===== config.mk =====
export PLATFORM = ihp-sg13g2
export DESIGN_NAME = if_fetch_unit
export DESIGN_NICKNAME = d
export VERILOG_FILES = /design/src/rtl/if_fetch_unit.sv
export SDC_FILE = /design/constraint.sdc
export NUM_CORES = 1
export LEC_CHECK = 0
export BUFFER_PORTS_ARGS = -buffer_cell sg13g2_buf_2
export CAP_MARGIN = 15
export CORE_ASPECT_RATIO = 1.5
export CORE_UTILIZATION = 35
export CTS_CLUSTER_SIZE = 5
export DETAILED_ROUTE_END_ITERATION = 6
export GPL_ROUTABILITY_DRIVEN = 0
export PLACE_DENSITY_LB_ADDON = 0.3
export SLEW_MARGIN = 20
export SYNTH_ARGS = -nofsm -noshare
export SYNTH_HDL_FRONTEND = slang
export SYNTH_SLANG_ARGS = --single-unit

===== constraint.sdc =====
create_clock -name clk_i -period 3.4 [get_ports clk_i]
set_input_delay 0.34 -clock clk_i [delete_from_list [all_inputs] [get_ports clk_i]]
set_output_delay 0.34 -clock clk_i [all_outputs]
set_load 0.02 [all_outputs]

===== src/rtl/if_fetch_unit.sv =====
// Instruction fetch: issues PC to imem over req/ack, buffers the returned word for ID.
// Redirects flush the buffer; a fetch already in flight is finished and its data discarded (DROP).
module if_fetch_unit #(
    parameter logic [31:0] NOP     = 32'h0000_0000,
    parameter int          TIMEOUT = 16,
    parameter int          CNT_W   = 5
) (
    input  logic        clk_i,
    input  logic        reset_i,
    input  logic [31:0] pc_i,
    output logic        pc_stall_o,
    input  logic        redirect_i,
    input  logic        id_stall_i,
    output logic        imem_req_o,
    output logic [31:0] imem_addr_o,
    input  logic        imem_ack_i,
    input  logic [31:0] imem_rdata_i,
    output logic        ir_valid_o,
    output logic [31:0] ir_o,
    output logic [31:0] ir_pc_o,
    output logic        fetch_err_o
);
    typedef enum logic {S_FETCH, S_DROP} state_e;

    state_e             state_q, state_d;
    logic               ir_valid_q, ir_valid_d;
    logic [31:0]        ir_q, ir_d;
    logic [31:0]        ir_pc_q, ir_pc_d;
    logic [31:0]        addr_q, addr_d;
    logic [CNT_W-1:0]   wait_cnt_q, wait_cnt_d;
    logic               fetch_err_q, fetch_err_d;

    logic in_drop, id_blocked, req, ack;

    assign in_drop    = (state_q == S_DROP);
    assign id_blocked = ir_valid_q & id_stall_i;
    // Request is suppressed while reset is held even though the state already reads FETCH.
    assign req        = ~reset_i & (in_drop | ~id_blocked);
    assign ack        = req & imem_ack_i;

    assign imem_req_o  = req;
    assign imem_addr_o = in_drop ? addr_q : pc_i;
    assign pc_stall_o  = ~redirect_i & (in_drop | (req & ~ack) | id_blocked);
    assign ir_valid_o  = ir_valid_q;
    assign ir_o        = ir_q;
    assign ir_pc_o     = ir_pc_q;
    assign fetch_err_o = fetch_err_q;

    always_comb begin
        state_d     = state_q;
        ir_valid_d  = ir_valid_q;
        ir_d        = ir_q;
        ir_pc_d     = ir_pc_q;
        addr_d      = addr_q;
        wait_cnt_d  = wait_cnt_q;
        fetch_err_d = fetch_err_q;

        if (state_q == S_DROP) begin
            ir_valid_d = 1'b0;
            if (ack) begin
                state_d = S_FETCH;
            end
        end else begin
            if (req) begin
                addr_d = pc_i;
            end
            if (redirect_i) begin
                ir_valid_d = 1'b0;
                if (req && !ack) begin
                    state_d = S_DROP;
                end
            end else if (ack) begin
                ir_d       = imem_rdata_i;
                ir_pc_d    = pc_i;
                ir_valid_d = 1'b1;
            end else if (ir_valid_q && !id_stall_i) begin
                ir_valid_d = 1'b0;
            end
        end

        if (ack) begin
            wait_cnt_d = '0;
        end else if (req) begin
            if (wait_cnt_q != CNT_W'(TIMEOUT)) begin
                wait_cnt_d = wait_cnt_q + CNT_W'(1);
            end
            if (wait_cnt_q == CNT_W'(TIMEOUT - 1)) begin
                fetch_err_d = 1'b1;
            end
        end
    end

    always_ff @(posedge clk_i or posedge reset_i) begin
        if (reset_i) begin
            state_q     <= S_FETCH;
            ir_valid_q  <= 1'b0;
            ir_q        <= NOP;
            ir_pc_q     <= '0;
            addr_q      <= '0;
            wait_cnt_q  <= '0;
            fetch_err_q <= 1'b0;
        end else begin
            state_q     <= state_d;
            ir_valid_q  <= ir_valid_d;
            ir_q        <= ir_d;
            ir_pc_q     <= ir_pc_d;
            addr_q      <= addr_d;
            wait_cnt_q  <= wait_cnt_d;
            fetch_err_q <= fetch_err_d;
        end
    end
endmodule


Word level (Yosys, flattened, before mapping):

Cells that the tools add are included.

* bits in registers: 104
* input port bits: 69
* output and inout port bits: 100
* logic and storage cells: 46

* add/subtract/negate cells: 1
* equal/unequal tests: 2
* muxes and demuxes: 12
* bitwise logic cells: 13
* reduce and logical (&&, ||, !) cells: 11

Operators with widths (number)
* 32-bit 2-to-1 mux: 1
* 5-bit 2-to-1 mux: 3
* 1-bit 2-to-1 mux: 8
* 3-bit AND reduction: 2
* 5-bit by 1-bit adder with 5-bit output, second input constant: 1
* 1-bit AND: 5
* 5-bit by 4-bit equality test with 1-bit output, second input constant: 1
* 5-bit != test, second input constant: 1
* 1-bit inverter: 5
* 2-bit AND reduction: 2
* 2-bit nonzero test: 2
* 4-bit nonzero test: 1
* 1-bit bitwise OR: 3
* 1-bit logical AND: 2
* 1-bit logical NOT: 2

Depth between registers and ports, before layout:

Gate-level depths: netlist (run 1).

* depth after elaboration: 10
* mapped depth: 7
* gate-level depth less buffers: 4

Worst setup path after synthesis (run 1):

OpenSTA, ideal clock, no wires.

* path type: input -> output
* start point: in reset_i
* end point: out imem_req_o
* arrival time: 2.604 ns
* data required time: 3.060 ns
* setup slack: 0.456 ns
* stages on the path: 3
* path buffers: 0
* cells stage by stage: inv_1 nand2_1 inv_1

* word-level cells in the longest chain between the ends: 2

RTL lines
* start, declared: line 9 `input logic reset_i,`
* 1-bit inverter: line 38 `assign req = ~reset_i & (in_drop | ~id_blocked);`
* 1-bit AND: line 38
* end, declared: line 14 `output logic imem_req_o,`

No other way between the ends.

Final worst setup path (run 1):

* start point: reg state_q, in the netlist in_drop
* end point: out imem_addr_o[26]

* word-level cells in the longest chain between the ends: 1

RTL lines
* start, declared: line 25 `state_e state_q, state_d;`
* start signal, assigned: line 103 `state_q <= state_d;`
* 32-bit 2-to-1 mux: line 42 `assign imem_addr_o = in_drop ? addr_q : pc_i;`
* end, declared: line 15 `output logic [31:0] imem_addr_o,`

No other way between the ends.

==> results of run 1 <==
## cells in the final DEF, fill, tap and decap left out, types with 2 or more instances in the layout
cell,instances
nand2b_1,3
inv_1,14
buf_1,36
mux2_1,131
dfrbpq_1,104
nand3_1,2
nor2_1,3
a21o_1,4
buf_2,169
nor3_1,2
buf_16,16
o21ai_1,4
nand2_1,5
## per-layer routing
metal,GRT usage,vias to the layer above,wire length (um)
Metal3,0.103,2,7510
Metal1,-,1543,-
Metal2,0.166,1367,9010
Metal4,0,0,1
Metal5,0,-,0
## synthesized netlist by cell type
cell type and instances:
nor2_2 1, inv_1 6, nand2b_1 3, a21o_1 4, buf_2 4, and4_1 1, buf_1 3, nor4_1 1
o21ai_1 4, a21oi_1 1, a22oi_1 1, nand4_1 1, nor2b_1 1, buf_8 6, or3_1 1, nor3_2 1
nand3b_1 1, nand3_1 2, mux2_1 131, nor3_1 2, dfrbpq_1 104, nand2_1 5, buf_4 1, nor2_1 3
## cell families after synthesis
family / count (synthesis) / synth area share
muxes: 131 / 0.295
DFF: 104 / 0.633
and+or+nand+nor: 23 / 0.0273
buffers and inverters: 20 / 0.0307
AOI/OAI and AO/OA: 10 / 0.0133
## state kept, by name, summed over array words and instances (netlist names)
name / count
fetch_err_o: 1
ir_valid_o: 1
wait_cnt_q: 5
ir_pc_o: 32
ir_o: 32
in_drop: 1
addr_q: 32
## worst reg2reg max path, delay by kind of cell (launching register included)
family,cells,stage delay [ps]
AND/OR/NAND/NOR,1,330
multiplexers,1,210
AO/OA/AOI/OAI,1,190
flip-flops,1,280
buffers and inverters,2,520
## power breakdown
group / total [mW] / internal [mW] / switching, mW
logic: 0.731 / 0.374 / 0.357
clock network: 1.07 / 0.711 / 0.356
registers: 2.16 / 2.05 / 0.116
## final cells by class
| cell class | count | area [um2] | area share |
|---|---|---|---|
| Clock buffer | 17 | 749 | 0.0719 |
| Clock inverter | 8 | 43.5 | 0.00418 |
| Inverter | 6 | 32.7 | 0.00313 |
| Multi-Input combinational cell | 164 | 2700 | 0.259 |
| Sequential cell | 104 | 5090 | 0.489 |
| Timing Repair Buffer | 205 | 1790 | 0.172 |
## worst min path at each step
stage	to	depth (start not counted)
after floorplan	addr_q[0]$_DFFE_PP0P_	1
after global placement	fetch_err_o$_DFFE_PP0P_	1
after detailed placement	fetch_err_o$_DFFE_PP0P_	1
after CTS	ir_o[28]$_DFFE_PP0P_	2
after global routing	ir_o[11]$_DFFE_PP0P_	2
final	ir_valid_o$_DFFE_PP0P_	2
## metrics by stage
stage,std cells,instance area (um2),setup WS [ps],power (mW)
global route,504,10400,1520,4.11
floorplan,288,8050,456,2.60
global placement,479,9630,1710,2.91
CTS,504,10400,1600,4.01
detailed placement,479,9630,1650,2.92
finish,504,10400,1660,3.96
==> qor.yml, run 1 <==
status:
  outcome: "finished with violations"
  violations: "fanout limit"
sta:
  fmax_mhz: 573
  final-setup-viol-count: 0
  grt_setup_unrepaired: "no"
  fin_crit_sh: 0.513
  hold_violations: 0
  fin_tns_setup_ps: 0
  slew_viol_final: 0
  max_slew.worst_pin.slew_ps: 379
  whs_ps: 222
  drv_fanout: 1
  slew-limit-headroom: 0.849
  fin_worst_skew_ps: 6.72
  period_needed_ps: 1740
floorplan:
  start_util: 0.359
  die_w_um: 159
  die-height_um: 221
  ios: 169
  tapCellCount: 0
  coreArea_mm2: 0.0224
  num_rows: 48
  die_area_mm2: 0.0350
grt:
  track_usage: 0.0653
  antenna_found_initial: 0
  grt_pass1_wl_um: 25000
  grt_max_degree: 17
  first_global_vias: 3316
  grt-ovfl-total: 0
detailed_routing:
  drt-total-wl_um: 16500
  remaining_drc_errors: 0
  ant_nets: 0
  viasPerCell: 5.78
  wire_per_inst_um: 32.8
  num_vias: 2912
  drt_iter0_markers: 109
  first_pass_iters: 3
clocking:
  cts_max_level: 4
  ctsHoldBuffers: 0
  clock_latency_ps: 300
  cts_buffer_depth: 2
  cts_setup_buffers: 0
  clk_root_buffer_cell: "buf_8"
  numCtsBuffers: 17
  cts_tree: "built"
  cts_resized: 0
  clkTransAtPathRegs_ps: 30
  numClockSinks: 104
power_and_ir_drop:
  cellLeakagePower_nw: 827
  peakVddDrop_v: 0.00455
  p_per_area_mw_per_mm2: 380
synthesis:
  ys_warn_count: 1
  syn-cell-area_mm2: 0.00805
  ys_seq_elements: 104
  synth.distinct_cells: 24
  synth_area_leaders: "dfrbpq_1 (63%), mux2_1 (30%), buf_8 (1.8%)"
  yosysSeqAreaShare: 0.633
  syn-num-nets: 357
  netlist_instances: 288
  avgSynthCellArea_um2: 27.9
  synth_top_cell_by_area: "dfrbpq_1"
  netlist.area_leader.share: 0.633
setup_path:
  path_buf_inv: 3
  cp.required_ps: 3060
  path_common_cell: "buf_1"
  regToRegEndpoint: "ir_pc_o[4]$_DFFE_PP0P_"
  r2r_start: "in_drop$_DFF_PP0_"
  slowest_delay_ps: 310
  crit_type: "reg -> out"
  end_kind: "primary output"
  worstPathArrival_ps: 1400
  crit_start: "in_drop$_DFF_PP0_"
  ff2ff_setup_slack_ps: 1760
  crit_chain: "buf_1 > buf_1 > mux2_1 > buf_2"
  cp-endpoint: "imem_addr_o[26]"
  crit_path_start_kind: "flip-flop"
  critPathSlowestCell: "dfrbpq_1"
  path_delay_family: "buffers and inverters"
  reg2reg_depth: 5
  path_depth: 4
  crit_fanout: 8
min_path:
  hp-class: "in -> reg"
  holdCritStartpoint: "redirect_i"
placed_design:
  hpwl_um: 13200
  portBuffers: 168
job:
  drv_cap: 0
final_layout:
  final_nets: 567
  n_antenna_cell: 0
  layout-drive-gt1-share: 0.373
  syn2layout_area_growth_pct: 29.5
  utilization: 0.465
  filler_cell_count: 1274
No activity file was read; power rests on OpenSTA's default activity.
==> run 2, diff against run 1 <==
clock period = 1.5 ns   (was 3.4 ns; I/O delays follow)
==> qor.yml, run 2 (synthesis results as in run 1) <==
sta:
  fin_worst_skew_ps: 4.77  # -1.95 ps
  drv_fanout: 1  # unchanged
  max_slew.worst_pin.slew_ps: 251  # -128 ps
  whs_ps: 41.3  # -181 ps
  period_needed_ps: 1360
  slew-limit-headroom: 0.900  # +0.0510
  fmax_mhz: 733
  hold_violations: 0  # unchanged
  slew_viol_final: 0  # unchanged
  grt_setup_unrepaired: "no"
  final-setup-viol-count: 0  # unchanged
  fin_crit_sh: 0.910
  fin_tns_setup_ps: 0  # unchanged
detailed_routing:
  drt-total-wl_um: 16900  # +2.0%
  drt_iter0_markers: 103  # -5.5%
  num_vias: 2919  # +0.24%
  ant_nets: 0  # unchanged
  first_pass_iters: 4  # +1
  remaining_drc_errors: 0  # unchanged
  wire_per_inst_um: 33.1  # +0.98%
  viasPerCell: 5.73  # -0.74%
grt:
  grt_max_degree: 17  # unchanged
  track_usage: 0.0646  # -0.000730
  grt_pass1_wl_um: 24800  # -1.1%
  antenna_found_initial: 0  # unchanged
  grt-ovfl-total: 0  # unchanged
  first_global_vias: 3231  # -2.6%
clocking:
  clkTransAtPathRegs_ps: 30  # about the same
  ctsHoldBuffers: 0  # unchanged
  clock_latency_ps: 300  # about the same
  cts_tree: "built"
  numCtsBuffers: 17  # unchanged
  cts_buffer_depth: 2  # unchanged
  cts_setup_buffers: 0  # unchanged
  numClockSinks: 104  # unchanged
  clk_root_buffer_cell: "buf_8"
  cts_max_level: 4  # unchanged
placed_design:
  placedCellCount: 484  # +1.0%
  portBuffers: 168  # unchanged
  hpwl_um: 13400  # +0.91%
floorplan:
  die_w_um: 159  # unchanged
  tapCellCount: 0  # unchanged
  num_rows: 48  # unchanged
  ios: 169  # unchanged
  die_area_mm2: 0.0350  # unchanged
  die-height_um: 221  # unchanged
  start_util: 0.359  # unchanged
  coreArea_mm2: 0.0224  # unchanged
power_and_ir_drop:
  p_clk_frac: 0.269  # about the same
  switching_share: 0.210  # +0.000740
  p_per_area_mw_per_mm2: 855  # +120%
  p_sw_mw: 1.89  # +130%
  intPower_mw: 7.12  # +130%
  seqPwrFrac: 0.543  # -0.003
  cellLeakagePower_nw: 822  # -0.50%
  comb_power_share: 0.188  # +0.004
  peakVddDrop_v: 0.00722  # +59%
setup_path:
  crit_type: "reg -> out"
  critPathSlowestCell: "dfrbpq_1"
  slowest_delay_ps: 230  # -80 ps
  end_kind: "primary output"
  crit_fanout: 8  # unchanged
  cp.required_ps: 1350  # -1710 ps
  path_buf_inv: 3  # unchanged
  path_delay_family: "buffers and inverters"
  worstPathArrival_ps: 1210  # -190 ps
  crit_path_start_kind: "flip-flop"
  crit_chain: "buf_2 > buf_2 > mux2_1 > buf_2"
  path_common_cell: "buf_2"
  ff2ff_setup_slack_ps: 220  # -1540 ps
status:
  outcome: "finished with violations"
  violations: "fanout limit"
final_layout:
  regArea_mm2: 0.00509  # unchanged
  finalNonFillerCells: 509  # +0.99%
  layout-drive-gt1-share: 0.397  # +0.0238
  syn2layout_area_growth_pct: 31.1
  most-common-layout-cells: "buf_2 (177), mux2_1 (131), dfrbpq_1 (104)"
  filler_cell_count: 1262  # -0.94%
  mostFrequentLayoutCell: "buf_2"
  final_nets: 572  # +0.88%
  multi_input_area_mm2: 0.00270  # unchanged
  n_antenna_cell: 0  # unchanged
job:
  drv_cap: 0  # unchanged
min_path:
  hp-class: "in -> reg"
-- run 2: power by group through the flow --
stage | logic [mW] | clock network (mW) | registers [mW]
5_1_grt | 1.81 | 2.58 | 4.95
2_1_floorplan | 0.737 | 0 | 5.14
4_1_cts | 1.72 | 2.48 | 4.90
3_3_place_gp | 1.69 | 0 | 4.91
3_5_place_dp | 1.71 | 0 | 4.93
6_report | 1.69 | 2.43 | 4.90
-- run 2: area by class of cell --
class                   count  share of cell area
inverters                   6             0.00361
repair buffers            210               0.182
flip-flops and latches    104               0.483
clock buffers              17              0.0710
clock inverters             8             0.00413
multi-input cells         164               0.256
-- run 2: repair_timing --
action                                  in CTS  in global routing
pin swaps                                    0                  0
resized for setup                            2                  1
endpoints found under the setup margin      22                  8
endpoints found under the hold margin        0                  0
-- run 2: metrics by stage --
stage               power (mW)   util  area (um2)  setup WS, ps
global route              9.34  0.471       10500          24.5
global placement          6.61  0.436        9750           240
detailed placement        6.64  0.436        9750           202
CTS                       9.11  0.471       10500          42.2
floorplan                 5.87      -        8050           227
finish                    9.01  0.471       10500           135
-- run 2: routing by layer --
metal	global-route usage	vias up	wire length [um]
Metal5	0	-	0
Metal1	-	1548	-
Metal2	0.178	1351	9930
Metal3	0.0918	20	6880
Metal4	0	0	46
-- run 2: final timing paths --
path / endpoint / startpoint / depth (start not counted)
min: ir_o[14]$_DFFE_PP0P_ / imem_rdata_i[14] / 2
min in group asynchronous: wait_cnt_q[0]$_DFFE_PP0P_ / reset_i / 3
max: imem_addr_o[23] / in_drop$_DFF_PP0_ / 4
min reg2reg: fetch_err_o$_DFFE_PP0P_ / fetch_err_o$_DFFE_PP0P_ / 1
max in group asynchronous: addr_q[13]$_DFFE_PP0P_ / reset_i / 5
max reg2reg: ir_pc_o[13]$_DFFE_PP0P_ / in_drop$_DFF_PP0_ / 5
==> run 3, diff against run 2 <==
ABC_AREA = 1   (was unset)
CORE_MARGIN = 20   (was unset)
==> qor.yml, run 3 <==
detailed_routing:
  drt_iter0_markers: 146  # +42%
  ant_nets: 0  # unchanged
  drt-total-wl_um: 18900  # +12%
  wl_metal2_um: 10000  # +0.83%
  wire_per_inst_um: 25.4  # -23%
  dr_wl_metal4_um: 129  # +180%
  metal3_length_um: 8710  # +27%
  viasPerCell: 5.44  # -5.2%
  num_vias: 4040  # +38%
  remaining_drc_errors: 0  # unchanged
  first_pass_iters: 4  # unchanged
placed_design:
  post-place-ws_ps: 262  # +60.7 ps
  hpwl_um: 15400  # +15%
  portBuffers: 168  # unchanged
sta:
  fin_crit_sh: 0.896  # -0.0145
  max_slew.worst_pin.slew_ps: 248  # -3.15 ps
  slew_viol_final: 0  # unchanged
  grt_setup_unrepaired: "no"
  fin_tns_setup_ps: 0  # unchanged
  fin_worst_skew_ps: 3.94  # -0.833 ps
  drv_fanout: 1  # unchanged
  final-setup-viol-count: 0  # unchanged
  hold_violations: 0  # unchanged
  setup_slack_ps: 157  # +21.7 ps
  fmax_mhz: 744  # +1.6%
  slew-limit-headroom: 0.901  # +0.00126
  period_needed_ps: 1340  # -21.7 ps
synthesis:
  netlist_instances: 506  # +76%
  synth_top_cell_by_area: "dfrbpq_1"
  ys_top_cells_by_count: "nand2_1 (146), o21ai_1 (129), dfrbpq_1 (104)"
  synth_area_leaders: "dfrbpq_1 (62%), o21ai_1 (14%), nand2_1 (13%)"
  syn-cell-area_mm2: 0.00828  # +2.9%
  syn-num-nets: 575  # +61%
  ys_warn_count: 1  # unchanged
  ys_seq_elements: 104  # unchanged
  avgSynthCellArea_um2: 16.4  # -41%
  yosysSeqAreaShare: 0.615  # -0.0180
  netlist.area_leader.share: 0.615  # -0.0180
  yosys_most_used_dff: "dfrbpq_1"
  synthMostInstantiatedCell: "nand2_1"
  synth.distinct_cells: 17  # -29%
power_and_ir_drop:
  power_mw: 8.11  # -10%
  cellLeakagePower_nw: 841  # +2.2%
  peakVddDrop_v: 0.0243  # +240%
  p_per_area_mw_per_mm2: 748  # -13%
setup_path:
  r2r_start: "in_drop$_DFF_PP0_"
  crit_start: "in_drop$_DFF_PP0_"
  cp.required_ps: 1350  # about the same
  crit_type: "reg -> out"
  end_kind: "primary output"
  crit_path_start_kind: "flip-flop"
  worstPathArrival_ps: 1190  # -20 ps
  crit_fanout: 7  # -1
clocking:
  clkTransAtPathRegs_ps: 30  # about the same
  numClockSinks: 104  # unchanged
  cts_buffer_depth: 2  # unchanged
  cts_tree: "built"
  clock_latency_ps: 290  # about the same
  cts_max_level: 4  # unchanged
  numCtsBuffers: 17  # unchanged
  cts_setup_buffers: 0  # unchanged
  clk_root_buffer_cell: "buf_8"
final_layout:
  filler_cell_count: 1386  # +9.8%
  mostFrequentLayoutCell: "buf_2"
  n_antenna_cell: 0  # unchanged
  most-common-layout-cells: "buf_2 (177), nand2_1 (146), o21ai_1 (129)"
  final_nets: 806  # +41%
  layout-drive-gt1-share: 0.272  # -0.125
  syn2layout_area_growth_pct: 31.0  # about the same
  utilization: 0.468  # -0.00363
floorplan:
  die-height_um: 228  # +3.5%
  num_rows: 49  # +2.1%
  start_util: 0.357  # -0.00257
  die_area_mm2: 0.0378  # +7.9%
  coreArea_mm2: 0.0232  # +3.7%
  ios: 169  # unchanged
  tapCellCount: 0  # unchanged
  die_w_um: 166  # +4.3%
job:
  drv_cap: 0  # unchanged
status:
  outcome: "finished with violations"
  violations: "fanout limit"
grt:
  grt_pass1_wl_um: 28800  # +16%
  grt-ovfl-total: 0  # unchanged
  track_usage: 0.0675  # +0.00296
  first_global_vias: 4303  # +33%
  grt_max_degree: 17  # unchanged
  antenna_found_initial: 0  # unchanged
min_path:
  holdCritStartpoint: "imem_rdata_i[30]"
  hp-class: "in -> reg"
-- run 3: cell types whose count changed after synthesis, moves of 3 or more --
cell	change
o21ai_1	+125
a21o_1	-4
buf_4	+11
buf_8	-5
nor2_1	+4
mux2_1	-131
inv_1	+67
buf_1	+5
buf_2	+3
nand2_1	+141
nand3_1	+6
-- run 3: per-stage QoR --
stage	cells	hold WS, ps	instance area, um2
5_1_grt	743	7.08	10900
6_report	743	26.9	10900
4_1_cts	743	1.87	10800
2_1_floorplan	506	256	8290
3_3_place_gp	716	274	10000
3_5_place_dp	716	275	10000
-- run 3: power breakdown --
part | internal (mW) | switching (mW)
sequential | 4.35 | 0.164
clock | 1.61 | 0.813
combinational | 0.452 | 0.719
-- run 3: area by class of cell --
type	instances	area [um2]	share of cell area
Inverter	74	410	0.0378
Timing Repair Buffer	240	2090	0.192
Clock inverter	8	43.5	0.00401
Sequential cell	104	5100	0.470
Clock buffer	17	749	0.0691
Multi-Input combinational cell	300	2460	0.227
-- run 3: critical path, stage by stage (launching register included) --
cell and delay (ps):
dfrbpq_2 230, buf_2 130, buf_2 110, buf_1 160
nand2_1 80, o21ai_1 50, buf_2 140
-- run 3: final timing paths --
path | endpoint | slack [ps] | cells after the start
worst min-delay path | ir_o[30]$_DFFE_PP0P_ | 30 | 3
max in group asynchronous | ir_o[1]$_DFFE_PP0P_ | 690 | 5
min in group asynchronous | ir_pc_o[4]$_DFFE_PP0P_ | 70 | 2
worst max register to register | ir_pc_o[26]$_DFFE_PP0P_ | 330 | 10
worst min register to register | fetch_err_o$_DFFE_PP0P_ | 280 | 1
worst max-delay path | imem_addr_o[29] | 160 | 6
-- run 3: logic make-up after synthesis --
| group | share of synthesized area |
|---|---|
| compound gates | 0.144 |
| xor+xnor | 0.00351 |
| buf+inv | 0.0874 |
| flops | 0.615 |
| simple gates | 0.150 |
-- run 3: layer usage --
| layer | vias up | track usage | part of all wire |
|---|---|---|---|
| Metal1 | 2146 | - | - |
| Metal2 | 1865 | 0.166 | 0.53 |
| Metal3 | 29 | 0.109 | 0.46 |
| Metal4 | 0 | 0 | 0.0068 |
| Metal5 | - | 0 | 0 |
-- run 3: timing repair --
action                                 4_1_cts  5_1_grt
setup endpoints to repair                    0       16
hold buffers                                 2        0
endpoints found under the hold margin        2        0
resized for setup                            0        5
